## src/rtl/counter_ctrl.sv

```systemverilog
// counter_ctrl
// Drives the load/enable side of a small up-counter. It accepts a command
// (start value, number of terminal counts to run), loads the counter, and
// enables it until the requested number of tc pulses has been seen. A shadow
// copy of the expected count is compared against count_out on every run cycle.
// A mismatch sets a sticky err flag.
//
// Ports
//   clk, rst_n            clock, synchronous active-low reset
//   cmd_valid/cmd_ready   command handshake (ready only while idle)
//   cmd_load, cmd_wraps   start value and number of tc pulses to run for
//   abort                 cancel a run in LOAD or RUN
//   ld_enb, data_in       counter load strobe and load value
//   count_enb             counter enable
//   count_out, tc         counter value and terminal-count flag
//   busy, done            run in progress / one-cycle end-of-run pulse
//   err, wraps_seen       sticky mismatch flag, tc pulses counted this run
//
// state  | meaning
// -------+--------------------------------------------------------------
// S_IDLE | waiting for a command, cmd_ready high
// S_LOAD | one cycle: ld_enb high, shadow count seeded with the load value
// S_RUN  | counter enabled, count_out checked, tc pulses counted
// S_DONE | one cycle: done pulse, counter disabled

module counter_ctrl #(
  parameter int CNT_W  = 3,
  parameter int WRAP_W = 8
) (
  input  logic              clk,
  input  logic              rst_n,
  input  logic              cmd_valid,
  output logic              cmd_ready,
  input  logic [CNT_W-1:0]  cmd_load,
  input  logic [WRAP_W-1:0] cmd_wraps,
  input  logic              abort,
  output logic              ld_enb,
  output logic [CNT_W-1:0]  data_in,
  output logic              count_enb,
  input  logic [CNT_W-1:0]  count_out,
  input  logic              tc,
  output logic              busy,
  output logic              done,
  output logic              err,
  output logic [WRAP_W-1:0] wraps_seen
);

  typedef enum logic [1:0] {
    S_IDLE = 2'd0,
    S_LOAD = 2'd1,
    S_RUN  = 2'd2,
    S_DONE = 2'd3
  } state_e;

  state_e            state_q, state_d;
  logic [CNT_W-1:0]  load_q, load_d;
  logic [CNT_W-1:0]  exp_q, exp_d;
  logic [WRAP_W-1:0] wraps_q, wraps_d;
  logic [WRAP_W-1:0] seen_q, seen_d;
  logic              err_q, err_d;
  logic [WRAP_W-1:0] seen_inc;

  // Saturating increment of the tc counter.
  assign seen_inc = (seen_q == '1) ? seen_q : seen_q + WRAP_W'(1);

  always_comb begin
    state_d = state_q;
    load_d  = load_q;
    exp_d   = exp_q;
    wraps_d = wraps_q;
    seen_d  = seen_q;
    err_d   = err_q;
    case (state_q)
      S_IDLE: begin
        if (cmd_valid) begin
          load_d  = cmd_load;
          wraps_d = cmd_wraps;
          seen_d  = '0;
          err_d   = 1'b0;
          state_d = S_LOAD;
        end
      end
      S_LOAD: begin
        if (abort) begin
          state_d = S_IDLE;
        end else begin
          exp_d   = load_q;
          state_d = (wraps_q == '0) ? S_DONE : S_RUN;
        end
      end
      S_RUN: begin
        // On abort err and wraps_seen are frozen: no compare, no tc count.
        if (abort) begin
          state_d = S_IDLE;
        end else begin
          if (count_out != exp_q) err_d = 1'b1;
          exp_d = exp_q + CNT_W'(1);
          if (tc) begin
            seen_d = seen_inc;
            if (seen_inc == wraps_q) state_d = S_DONE;
          end
        end
      end
      S_DONE: begin
        state_d = S_IDLE;
      end
      default: begin
        state_d = S_IDLE;
      end
    endcase
  end

  always_ff @(posedge clk) begin
    if (!rst_n) begin
      state_q <= S_IDLE;
      load_q  <= '0;
      exp_q   <= '0;
      wraps_q <= '0;
      seen_q  <= '0;
      err_q   <= 1'b0;
    end else begin
      state_q <= state_d;
      load_q  <= load_d;
      exp_q   <= exp_d;
      wraps_q <= wraps_d;
      seen_q  <= seen_d;
      err_q   <= err_d;
    end
  end

  // Outputs decode registered state only, so they never depend on inputs
  // in the same cycle. The load strobe keeps count_enb high as well; the
  // counter gives the load priority.
  assign cmd_ready  = (state_q == S_IDLE);
  assign busy       = (state_q != S_IDLE);
  assign ld_enb     = (state_q == S_LOAD);
  assign count_enb  = (state_q == S_LOAD) || (state_q == S_RUN);
  assign done       = (state_q == S_DONE);
  assign data_in    = load_q;
  assign err        = err_q;
  assign wraps_seen = seen_q;

endmodule

```

## config.mk

```make
export PLATFORM = ihp-sg13g2
export DESIGN_NAME = counter_ctrl
export DESIGN_NICKNAME = d
export VERILOG_FILES = /design/src/rtl/counter_ctrl.sv
export SDC_FILE = /design/constraint.sdc
export NUM_CORES = 1
export LEC_CHECK = 0
export ABC_AREA = 1
export BUFFER_PORTS_ARGS = -buffer_cell sg13g2_buf_4
export CORE_AREA = 20 20 100 103
export CTS_CLUSTER_DIAMETER = 40
export DETAILED_ROUTE_END_ITERATION = 8
export DIE_AREA = 0 0 120 123
export PLACE_DENSITY = 0.67
export SLEW_MARGIN = 5
export SYNTH_ARGS = -nofsm -noshare
export SYNTH_HDL_FRONTEND = slang
export SYNTH_SLANG_ARGS = --single-unit
```

## constraint.sdc

```tcl
create_clock -name clk -period 1.25 [get_ports clk]
set_input_delay 0.125 -clock clk [delete_from_list [all_inputs] [get_ports clk]]
set_output_delay 0.125 -clock clk [all_outputs]
set_load 0.05 [all_outputs]
```

---- Word level (Yosys, flattened, before mapping) ----
Index checks and enable logic that the tools add are counted.
word-level totals
  register bits ........................... 25
  bits of input ports ..................... 19
  word-level logic and storage cells ...... 51
cells by class
  add/sub/neg operators ................... 2
  equality and inequality tests ........... 13
  muxes and demuxes ....................... 19
  reductions and logical operators ........ 11
operators by type and width
  kind                                                             number
  8-bit two-way mux                                                4
  8-bit one-hot mux with 2 select lines                            1
  2-bit two-way mux                                                5
  2-bit inequality test, second input constant                     5
  8-bit by 1-bit adder with 8-bit output, second input constant    1
  8-bit == test                                                    1
  8-bit == test, second input constant                             1
  8-bit logical NOT                                                1
  2-bit one-hot mux with 4 select lines                            1
  4-bit AND reduction                                              2
  3-bit two-way mux                                                2
  3-bit inequality test, second input constant                     2
  3-bit one-hot mux with 2 select lines                            1
  3-bit AND reduction                                              2
  2-bit nonzero test                                               3
  2-bit == test, second input constant                             2
  1-bit two-way mux                                                4
  3-bit by 1-bit adder with 3-bit output, second input constant    1
  3-bit inequality test                                            1
  2-bit by 1-bit == test with 1-bit output, second input constant  1
  2-bit logical NOT                                                1
  1-bit one-hot mux with 2 select lines                            1
  2-bit AND reduction                                              1
  1-bit logical OR                                                 1

---- Longest topological paths before layout ----
Gate-level depths: netlist of the first run.
  depth after elaboration ................. 7
  mapped depth ............................ 11
  gate-level depth less buffers ........... 10

---- Least setup slack after synthesis of the first run ----
No wires, ideal clock.
  path kind ............................... register to register
  start point ............................. reg seen_q[0] (netlist: wraps_seen[0])
  end point ............................... reg state_q[0]
  setup time .............................. 0.121 ns
  arrival ................................. 1.407 ns
  required time ........................... 1.129 ns
  path slack .............................. -0.277 ns
  stages on the path, launching flop included .. 12
  buffers on the path ..................... 1
  period minus slack after synthesis ...... 1.527 ns
  cell sequence ........................... dfrbpq_1 -> nand3_1 -> nor3_2 -> nand4_1 -> buf_4 -> nand2_1 -> nand2_1 -> nand2_1 -> nand2_1 -> nor2_2 -> nand2_2 -> a21oi_2
between the ends
  word-level cells in the longest chain between the ends .. 5
  elaborated cells on any way between the ends .. 6
RTL lines
  what                                                                            RTL line  source
  from (decl)                                                                     59        logic [WRAP_W-1:0] seen_q, seen_d;
  from (signal assigned)                                                          126       seen_q <= seen_d;
  8-bit by 1-bit adder with 8-bit output / 8-bit == test (equally long branches)  64        assign seen_inc = (seen_q == '1) ? seen_q : seen_q + WRAP_W'(1);
  8-bit two-way mux (*)                                                           64
  8-bit == test (*)                                                               100       if (seen_inc == wraps_q) state_d = S_DONE;
  3-bit inequality test (no line) (*)                                             --
  3-bit AND reduction (no line) (*)                                               --
  to (signal assigned)                                                            122       state_q <= state_d;
  to (decl)                                                                       55        state_e state_q, state_d;
Mark *: on every way between the ends. The rest lies on a longest branch, timed or not.
A chain may end at the register's enable or synchronous reset.

---- Worst setup path after layout of the first run ----
Ends and elaborated chain as after synthesis.

==> results of run 1 <==
cell families after synthesis:
group | Yosys count
XOR/XNOR | 9
AND/OR/NAND/NOR | 73
buffers and inverters | 32
AO/OA/AOI/OAI | 45
other | 1
flip-flops | 25
final cells by class:
type                            count  area (sq um)
Tie cell                           25           181
Multi-Input combinational cell    127          1180
Sequential cell                    25          1230
Clock buffer                        5          72.6
Timing Repair Buffer               58           682
Fill cell                         387          2820
Clock inverter                      3          16.3
Inverter                           27           147
routing by layer:
layer / up-vias / share of wire, %
Metal1: 766 / -
Metal2: 547 / 54
Metal3: 8 / 45
Metal4: 0 / 0.60
Metal5: - / 0
final timing paths:
| kind | start | endpoint |
|---|---|---|
| hold / removal | rst_n | exp_q[2] |
| hold reg to reg | data_in[0] | data_in[0] |
| setup / recovery | wraps_seen[0] | state_q[0] |
| setup reg to reg | wraps_seen[0] | state_q[0] |
power by group:
group / internal [mW] / switching (mW) / total [mW]
combinational: 0.0933 / 0.139 / 0.232
sequential: 1.13 / 0.0170 / 1.15
clock: 0.155 / 0.179 / 0.335
flip-flops by register name, indices dropped and copies added (netlist names):
| name | cells |
|---|---|
| err | 1 |
| state_q | 2 |
| data_in | 3 |
| wraps_seen | 8 |
| exp_q | 3 |
| wraps_q | 8 |
worst register-to-register path, delay by kind of cell (launching register included):
kind                      cells  stage delay (ns)
AOI/OAI and AO/OA             1             0.05
xor gates and xnor gates      1             0.09
buffers and inverters         1             0.12
DFF                           1             0.19
and+or+nand+nor               7             0.65
placed cells by master, fill, tap and decap left out, types with 9 or more instances in the layout:
master | netlist | routed
a21oi_1 | 25 | 25
buf_1 | 4 | 19
buf_4 | 1 | 40
dfrbpq_1 | 25 | 22
inv_1 | 27 | 30
nand2_1 | 37 | 37
o21ai_1 | 15 | 15
tiehi | 1 | 25
xnor2_1 | 9 | 9
metrics by stage:
| step | TNS [ns] | instance area [sq um] | worst slack, ns | utilization, % | cells |
|---|---|---|---|---|---|
| finish | 0 | 3510 | 0.0485 | 55.5 | 270 |
| detailed placement | 0 | 3390 | 0.0574 | 53.5 | 258 |
| global placement | 0 | 3390 | 0.0796 | 53.5 | 258 |
| CTS | 0 | 3470 | 0.0323 | 54.9 | 266 |
| global route | -0.0730 | 3510 | -0.0715 | 55.5 | 270 |
| floorplan | -1.02 | 2780 | -0.141 | - | 209 |
repair_timing:
item	4_1_cts	5_1_grt
gates resized for setup	0	3
setup endpoints to repair	0	5
setup buffers	0	4
==> results.ini, run 1 <==
[die]
nWellTaps=0
row_count=21
die_area_sq_um=14800
num_io_pins=36
die_w_um=120
die-height_um=123
floorplan.initialDensity_pct=41.1
core_sq_um=6330

[logic_synthesis]
yosys.area_share.xor_xnor_pct=5.03
yosysMostFrequentCell=nand2_1
yosys-top-cells-area=dfrbpq_1 47%, nand2_1 10%, a21oi_1 8.7%
yosysTopAreaCell=dfrbpq_1
ys_seq_area_share_pct=47.1
synth_flop_cell=dfrbpq_1
synth.top_cell.area_share_pct=47.1
synth_cells=185
synth_common_cells=37 x nand2_1, 27 x inv_1, 25 x a21oi_1, 25 x dfrbpq_1, 15 x o21ai_1
synth_seq_cells=25
ys_types=23
yosys_warnings=1
synthSimpleGateAreaFrac_pct=23.8
netlist_area_sq_um=2600
muxShareOfSynthArea_pct=0
synth_compound_gate_area_share_pct=16.4
synth.avg_cell_area_sq_um=14.0
synth_comb_area_leader=simple AND/OR/NAND/NOR gates

[setup_path]
cp.arrival_ns=1.28
critical_path_required_ns=1.33
reg2reg_slack_ns=0.05
reg2reg_depth=10
end_kind=flop
crit_cells=10
path_common_cell=nand2_1
cp_max_fo=5
cp_top_family=simple AND/OR/NAND/NOR gates
slowest_delay_ns=0.19
cp-start-kind=flop
cp_num_buf_inv=1
crit_chain=nand3_1 > nor3_2 > buf_2 > nand4_1 > nand2_1 > xnor2_1 > nand2_1 > nor2_2 > nand2_2 > a21oi_2
slowest_stage=dfrbpq_2
critPathKind=flop to flop

[clock_network]
clock_path_buffers=2
cts_sinks=25
cts_made_buffers=5
cts_root_buf=buf_4
postCtsHoldBufs=0
cts_tree=built
cts_htree_levels=2
clk_latency_ns=0.19
path_clk_slew_ns=0.05

[routing]
metal2_length_um=2620
dr_wl_metal4_um=29
first_pass_iters=4
via_per_inst=4.89
vias=1321
totalWireLength_um=4830
drc=0
first_iter_violations=39
metal3_length_um=2180
post_drt_wl_per_cell_um=17.9
detail-route-antenna-nets=0

[sta]
post-route-min-period_ns=1.20
setup_viol=0
clock_skew_ns=0.00623
holdWs_ns=0.103
final-hold-violation-count=0
report.final.slew_viol_count=0
worst_slew_pin_slew_ns=0.164
drv_fanout=0
rsz0062_at_grt=yes
fmax_mhz=832
fin_crit_sh_pct=96.1
relSlewSlack_pct=93.5

[placement]
place.gp.congestion=0.507
dp_hpwl_um=3990
port_buffers=35

[finish]
area_delta_synth_final_pct=35.1
fin_nets=288
drive_above_1_share_pct=21.5
num_antenna_cells=0

[global_routing]
grt_usage_pct=4.87
top_usage_layer=Metal2
antenna_found_initial=0
gr-usage-metal4_pct=0
gr-usage-metal2_pct=11.9
grt_max_degree=9
grt_pass1_vias=1399
metal3_usage_pct=7.96
grt_pass1_wl_um=8140
grt_overflow_total=0

[outcome]
status=finished, final reports clean

[power_and_ir_drop]
p_leak_nw=190
peakVddDrop_mv=4.61
powerDensity_nw_per_um2=489
power_mw=1.72

[flow_run]
max_cap_violations=0

[worst_hold_path]
min_path_type=input port to flop
hold_depth=3

Power figures use the tool's default switching activity.
==> inputs of run 2 (changes only) <==
- CORE_AREA: 20 20 100 103 -> 22 22 102 105
- DIE_AREA: 0 0 120 123 -> 0 0 124 127
==> results.ini, run 2 (synthesis results as in run 1) <==
[outcome]
status=finished, final reports clean

[die]
row_count=21  ; unchanged
die_area_sq_um=15700  ; +6.7%
floorplan.initialDensity_pct=41.1  ; unchanged
die-height_um=127  ; +3.3%
core_sq_um=6330  ; unchanged
num_io_pins=36  ; unchanged
die_w_um=124  ; +3.3%
nWellTaps=0  ; unchanged

[power_and_ir_drop]
powerDensity_nw_per_um2=485  ; -0.80%
peakVddDrop_mv=6.75  ; +46%
power_switching_mw=0.330  ; -1.5%
pwr-share-seq_pct=67.1  ; about the same
pwr-share-comb_pct=13.7  ; +0.2 points
p_leak_nw=189  ; -0.41%
switching_share_pct=19.3  ; -0.24 points
clkPwrFrac_pct=19.1  ; -0.4 points
intPower_mw=1.38  ; about the same

[sta]
final-hold-violation-count=0  ; unchanged
drv_fanout=0  ; unchanged
fmax_mhz=828  ; -0.51%
worst_slew_pin_slew_ns=0.170  ; +0.00629 ns
rsz0062_at_grt=yes
clock_skew_ns=0.00400  ; -0.00223 ns
relSlewSlack_pct=93.2  ; -0.25 points
report.final.slew_viol_count=0  ; unchanged
fin_crit_sh_pct=96.6  ; +0.49 points
post-route-min-period_ns=1.21  ; +0.00619 ns
setup_ws_ns=0.0423  ; -0.00619 ns
setup_tns_ns=0  ; unchanged
setup_viol=0  ; unchanged

[placement]
place_inst=258  ; unchanged
dp_hpwl_um=4200  ; +5.1%
place.gp.congestion=0.513  ; +1.2%
pre_cts_slack_ns=0.0473  ; -0.0101 ns
port_buffers=35  ; unchanged

[setup_path]
slowest_delay_ns=0.19  ; about the same
cp_num_buf_inv=2  ; +1
end_kind=flop
slowest_stage=dfrbpq_2
cp_top_family=simple AND/OR/NAND/NOR gates
critPathKind=flop to flop
crit_chain=nand3_1 > nor3_2 > buf_2 > buf_1 > nand2b_2 > a21oi_1 > nor2_1 > nand2_1 > nor2_2 > nand2_2 > a21oi_2
reg2reg_slack_ns=0.04  ; about the same
cp.arrival_ns=1.29  ; about the same
cp-start-kind=flop
cp_max_fo=5  ; unchanged
critical_path_required_ns=1.33  ; about the same

[clock_network]
clock_path_buffers=2  ; unchanged
cts_htree_levels=2  ; unchanged
cts_root_buf=buf_4
postCtsHoldBufs=0  ; unchanged
cts_made_buffers=5  ; unchanged
path_clk_slew_ns=0.05  ; about the same
cts_tree=built
cts_sinks=25  ; unchanged
clk_latency_ns=0.20  ; about the same

[global_routing]
grt_pass1_vias=1396  ; -0.21%
grt_max_degree=9  ; unchanged
grt_usage_pct=4.74  ; -0.14 points
grt_pass1_wl_um=8170  ; +0.36%
antenna_found_initial=0  ; unchanged
grt_overflow_total=0  ; unchanged

[routing]
first_iter_violations=50  ; +28%
metal3_length_um=2320  ; +6.3%
metal2_length_um=2650  ; +1.1%
drc=0  ; unchanged
detail-route-antenna-nets=0  ; unchanged
post_drt_wl_per_cell_um=18.7  ; +4.4%
via_per_inst=4.98  ; +1.7%
vias=1339  ; +1.4%
first_pass_iters=4  ; unchanged
totalWireLength_um=5020  ; +4.0%
dr_wl_metal4_um=57  ; +97%

[finish]
multi_input_area_sq_um=1200  ; +2.0%
final_cell_mix=41 x buf_4, 32 x nand2_1, 30 x inv_1
register_area_sq_um=1230  ; unchanged
num_antenna_cells=0  ; unchanged
layout_commonest_cell=buf_4
layout.cells.non_filler=269  ; -0.37%
area_delta_synth_final_pct=35.8
drive_above_1_share_pct=23.4  ; +1.9 points
fin_util_pct=55.8  ; +0.32 points
fin_nets=287  ; -0.35%
fill_cells=385  ; -0.52%

[worst_hold_path]
min_path_type=input port to flop

[flow_run]
max_cap_violations=0  ; unchanged

[run 2: changes by cell type in the layout (fill, tap and decap cells not counted)]
cell and change:
buf_2 -2, buf_4 +1, nand2_1 -5, nand2_2 +5
nand2b_1 -1, nand2b_2 +1
[run 2: path summary, 6_finish.rpt]
check,start,to,cells after the start
worst min register to register,err,err,2
worst min-delay path,rst_n,exp_q[2],3
worst max register to register,wraps_seen[2],state_q[0],11
worst max-delay path,wraps_seen[2],state_q[0],11
[run 2: timing repair]
| item | in CTS | in global routing |
|---|---|---|
| endpoints found under the setup margin | 0 | 2 |
| gates resized for setup | 0 | 9 |
| hold endpoints to repair | 0 | 0 |
| setup buffers | 0 | 3 |
[run 2: area by class of cell]
class | instances | share of cell area [%]
inverters | 27 | 4.16
clock buffers | 5 | 2.06
clock inverters | 3 | 0.463
multi-input cells | 127 | 34.1
repair buffers | 57 | 19.2
flip-flops and latches | 25 | 34.9
tie cells | 25 | 5.14
[run 2: power by group through the flow]
stage	logic, mW	registers [mW]	clock network [mW]
floorplan	0.124	1.18	0
CTS	0.235	1.15	0.348
global placement	0.232	1.16	0
detailed placement	0.234	1.16	0
finish	0.235	1.15	0.327
global route	0.260	1.15	0.372
[run 2: layer usage]
metal | part of all wire [%] | global-route usage (%) | vias to the layer above
Metal5 | 0 | 0 | -
Metal4 | 1.1 | 0 | 0
Metal3 | 46 | 7.64 | 21
Metal2 | 53 | 11.9 | 552
Metal1 | - | - | 766
[run 2: tightest hold or removal path: cells and delay by family]
kind	cells	cell delay, ns
AOI/OAI and AO/OA	2	0.07
buffers and inverters	1	0.07
[run 2: metrics by stage]
step                      total power, mW  hold WS [ns]  cell area [sq um]
after floorplan                      1.30         0.212               2780
after global placement               1.40         0.287               3390
after detailed placement             1.40         0.286               3390
after CTS                            1.73        0.0942               3470
after global routing                 1.78        0.0923               3530
final                                1.71         0.102               3530
==> inputs of run 3 (changes only) <==
- CELL_PAD_IN_SITES_DETAIL_PLACEMENT: default -> 0
- CELL_PAD_IN_SITES_GLOBAL_PLACEMENT: default -> 1
- CORE_AREA: 22 22 102 105 -> 22 22 107 110
- DIE_AREA: 0 0 124 127 -> 0 0 129 132
- PLACE_DENSITY: 0.67 -> 0.76
==> results.ini, run 3 (synthesis results as in run 1) <==
[outcome]
status=finished, final reports clean

[routing]
vias=1309  ; -2.2%
via_per_inst=4.83  ; -3.0%
drc=0  ; unchanged
first_pass_iters=4  ; unchanged
post_drt_wl_per_cell_um=19.2  ; +3.1%
first_iter_violations=71  ; +42%
detail-route-antenna-nets=0  ; unchanged
totalWireLength_um=5220  ; +3.8%

[power_and_ir_drop]
clkPwrFrac_pct=19.2  ; about the same
p_leak_nw=251  ; +33%
pwr-share-seq_pct=66.8  ; -0.3 points
switching_share_pct=19.5  ; +0.21 points
power_switching_mw=0.335  ; +1.5%
intPower_mw=1.38  ; +0.17%
pwr-share-comb_pct=13.9  ; +0.2 points
powerDensity_nw_per_um2=484  ; -0.18%
peakVddDrop_mv=6.08  ; -9.9%

[clock_network]
clk_latency_ns=0.19  ; about the same
cts_tree=built
clock_path_buffers=2  ; unchanged
cts_root_buf=buf_4
cts_sinks=25  ; unchanged
postCtsHoldBufs=0  ; unchanged
path_clk_slew_ns=0.05  ; about the same
cts_htree_levels=2  ; unchanged
cts_made_buffers=5  ; unchanged

[sta]
rsz0062_at_grt=yes
worst_slew_pin_slew_ns=0.194  ; +0.0233 ns
relSlewSlack_pct=92.3  ; -0.93 points
setup_ws_ns=0.00606  ; -0.0362 ns
setup_viol=0  ; unchanged
post-route-min-period_ns=1.24  ; +0.0362 ns
drv_fanout=0  ; unchanged
final-hold-violation-count=0  ; unchanged
fmax_mhz=804  ; -2.9%
report.final.slew_viol_count=0  ; unchanged
fin_crit_sh_pct=99.5  ; +2.9 points
clock_skew_ns=0.00387  ; -0.000131 ns

[die]
row_count=23  ; +9.5%
die_w_um=129  ; +4.0%
die-height_um=132  ; +3.9%
floorplan.initialDensity_pct=35.4  ; -5.7 points
core_sq_um=7340  ; +16%
nWellTaps=0  ; unchanged
num_io_pins=36  ; unchanged
die_area_sq_um=17000  ; +8.1%

[global_routing]
grt_usage_pct=4.49  ; -0.25 points
antenna_found_initial=0  ; unchanged
grt_overflow_total=0  ; unchanged
grt_pass1_wl_um=8290  ; +1.5%
grt_max_degree=9  ; unchanged
grt_pass1_vias=1407  ; +0.79%

[finish]
layout_commonest_cell=buf_4
fin_nets=289  ; +0.70%
area_delta_synth_final_pct=36.7
fin_area_sq_um=3550  ; +0.62%
final_cell_mix=41 x buf_4, 30 x inv_1, 29 x nand2_1
num_antenna_cells=0  ; unchanged
drive_above_1_share_pct=24.0  ; +0.57 points
layout.cells.non_filler=271  ; +0.74%

[placement]
place.gp.congestion=0.502  ; -2.2%
port_buffers=35  ; unchanged
place_area_sq_um=3400  ; +0.43%
pre_cts_slack_ns=0.0472  ; -0.000155 ns
place_inst=260  ; +0.78%
dp_hpwl_um=4210  ; +0.20%

[setup_path]
critical_path_required_ns=1.33  ; about the same
cp_max_fo=8  ; +3
end_kind=flop
critPathKind=flop to flop
cp-start-kind=flop
cp.arrival_ns=1.32  ; +0.03 ns

[flow_run]
max_cap_violations=0  ; unchanged

[worst_hold_path]
min_path_type=input port to flop

==> run 3: repair_timing <==
action / in CTS / in global routing
endpoints found under the setup margin: 0 / 1
setup buffers: 0 / 3
gates resized for setup: 0 / 11
==> run 3: worst paths after layout <==
check                                   start    endpoint  slack, ns  cells past startpoint
worst max-delay path            wraps_seen[2]  state_q[0]      0.006                     11
worst min-delay path                    rst_n  wraps_q[1]       0.10                      3
worst max register to register  wraps_seen[2]  state_q[0]      0.006                     11
worst min register to register     data_in[0]  data_in[0]       0.31                      2
==> run 3: layout make-up <==
cell class / instances / area [sq um]
fillers: 462 / 3790
flip-flops and latches: 25 / 1230
multi-input cells: 127 / 1210
repair buffers: 59 / 691
tie cells: 25 / 181
inverters: 27 / 147
clock buffers: 5 / 72.6
clock inverters: 3 / 16.3
==> run 3: power groups by stage <==
stage	registers, mW	logic (mW)	clock network [mW]
finish	1.15	0.239	0.331
global route	1.15	0.266	0.372
detailed placement	1.16	0.236	0
global placement	1.16	0.237	0
floorplan	1.18	0.124	0
CTS	1.15	0.237	0.351
==> run 3: metal layers <==
metal,GRT usage [%],up-vias,wire length (um)
Metal5,0,-,0
Metal4,0,0,60
Metal3,7.36,10,2350
Metal2,11.0,530,2810
Metal1,-,769,-
==> run 3: metrics by stage <==
step	hold slack [ns]	TNS, ns	utilization [%]	power (mW)
6_report	0.103	0	48.3	1.72
5_1_grt	0.0870	-0.115	48.3	1.79
4_1_cts	0.0921	0	47.5	1.74
3_5_place_dp	0.299	0	46.3	1.40
3_3_place_gp	0.292	0	46.3	1.40
2_1_floorplan	0.212	-1.02	-	1.30
==> run 3: worst max-delay path, cell delays in order (launching register included) <==
cell	delay [ns]
dfrbpq_2	0.21
nand3_1	0.10
nor3_2	0.13
nand4_1	0.16
buf_4	0.14
nand2_2	0.04
nor2_2	0.04
nor2_1	0.06
nand2_1	0.07
nor2_2	0.07
nand2_2	0.05
a21oi_2	0.05
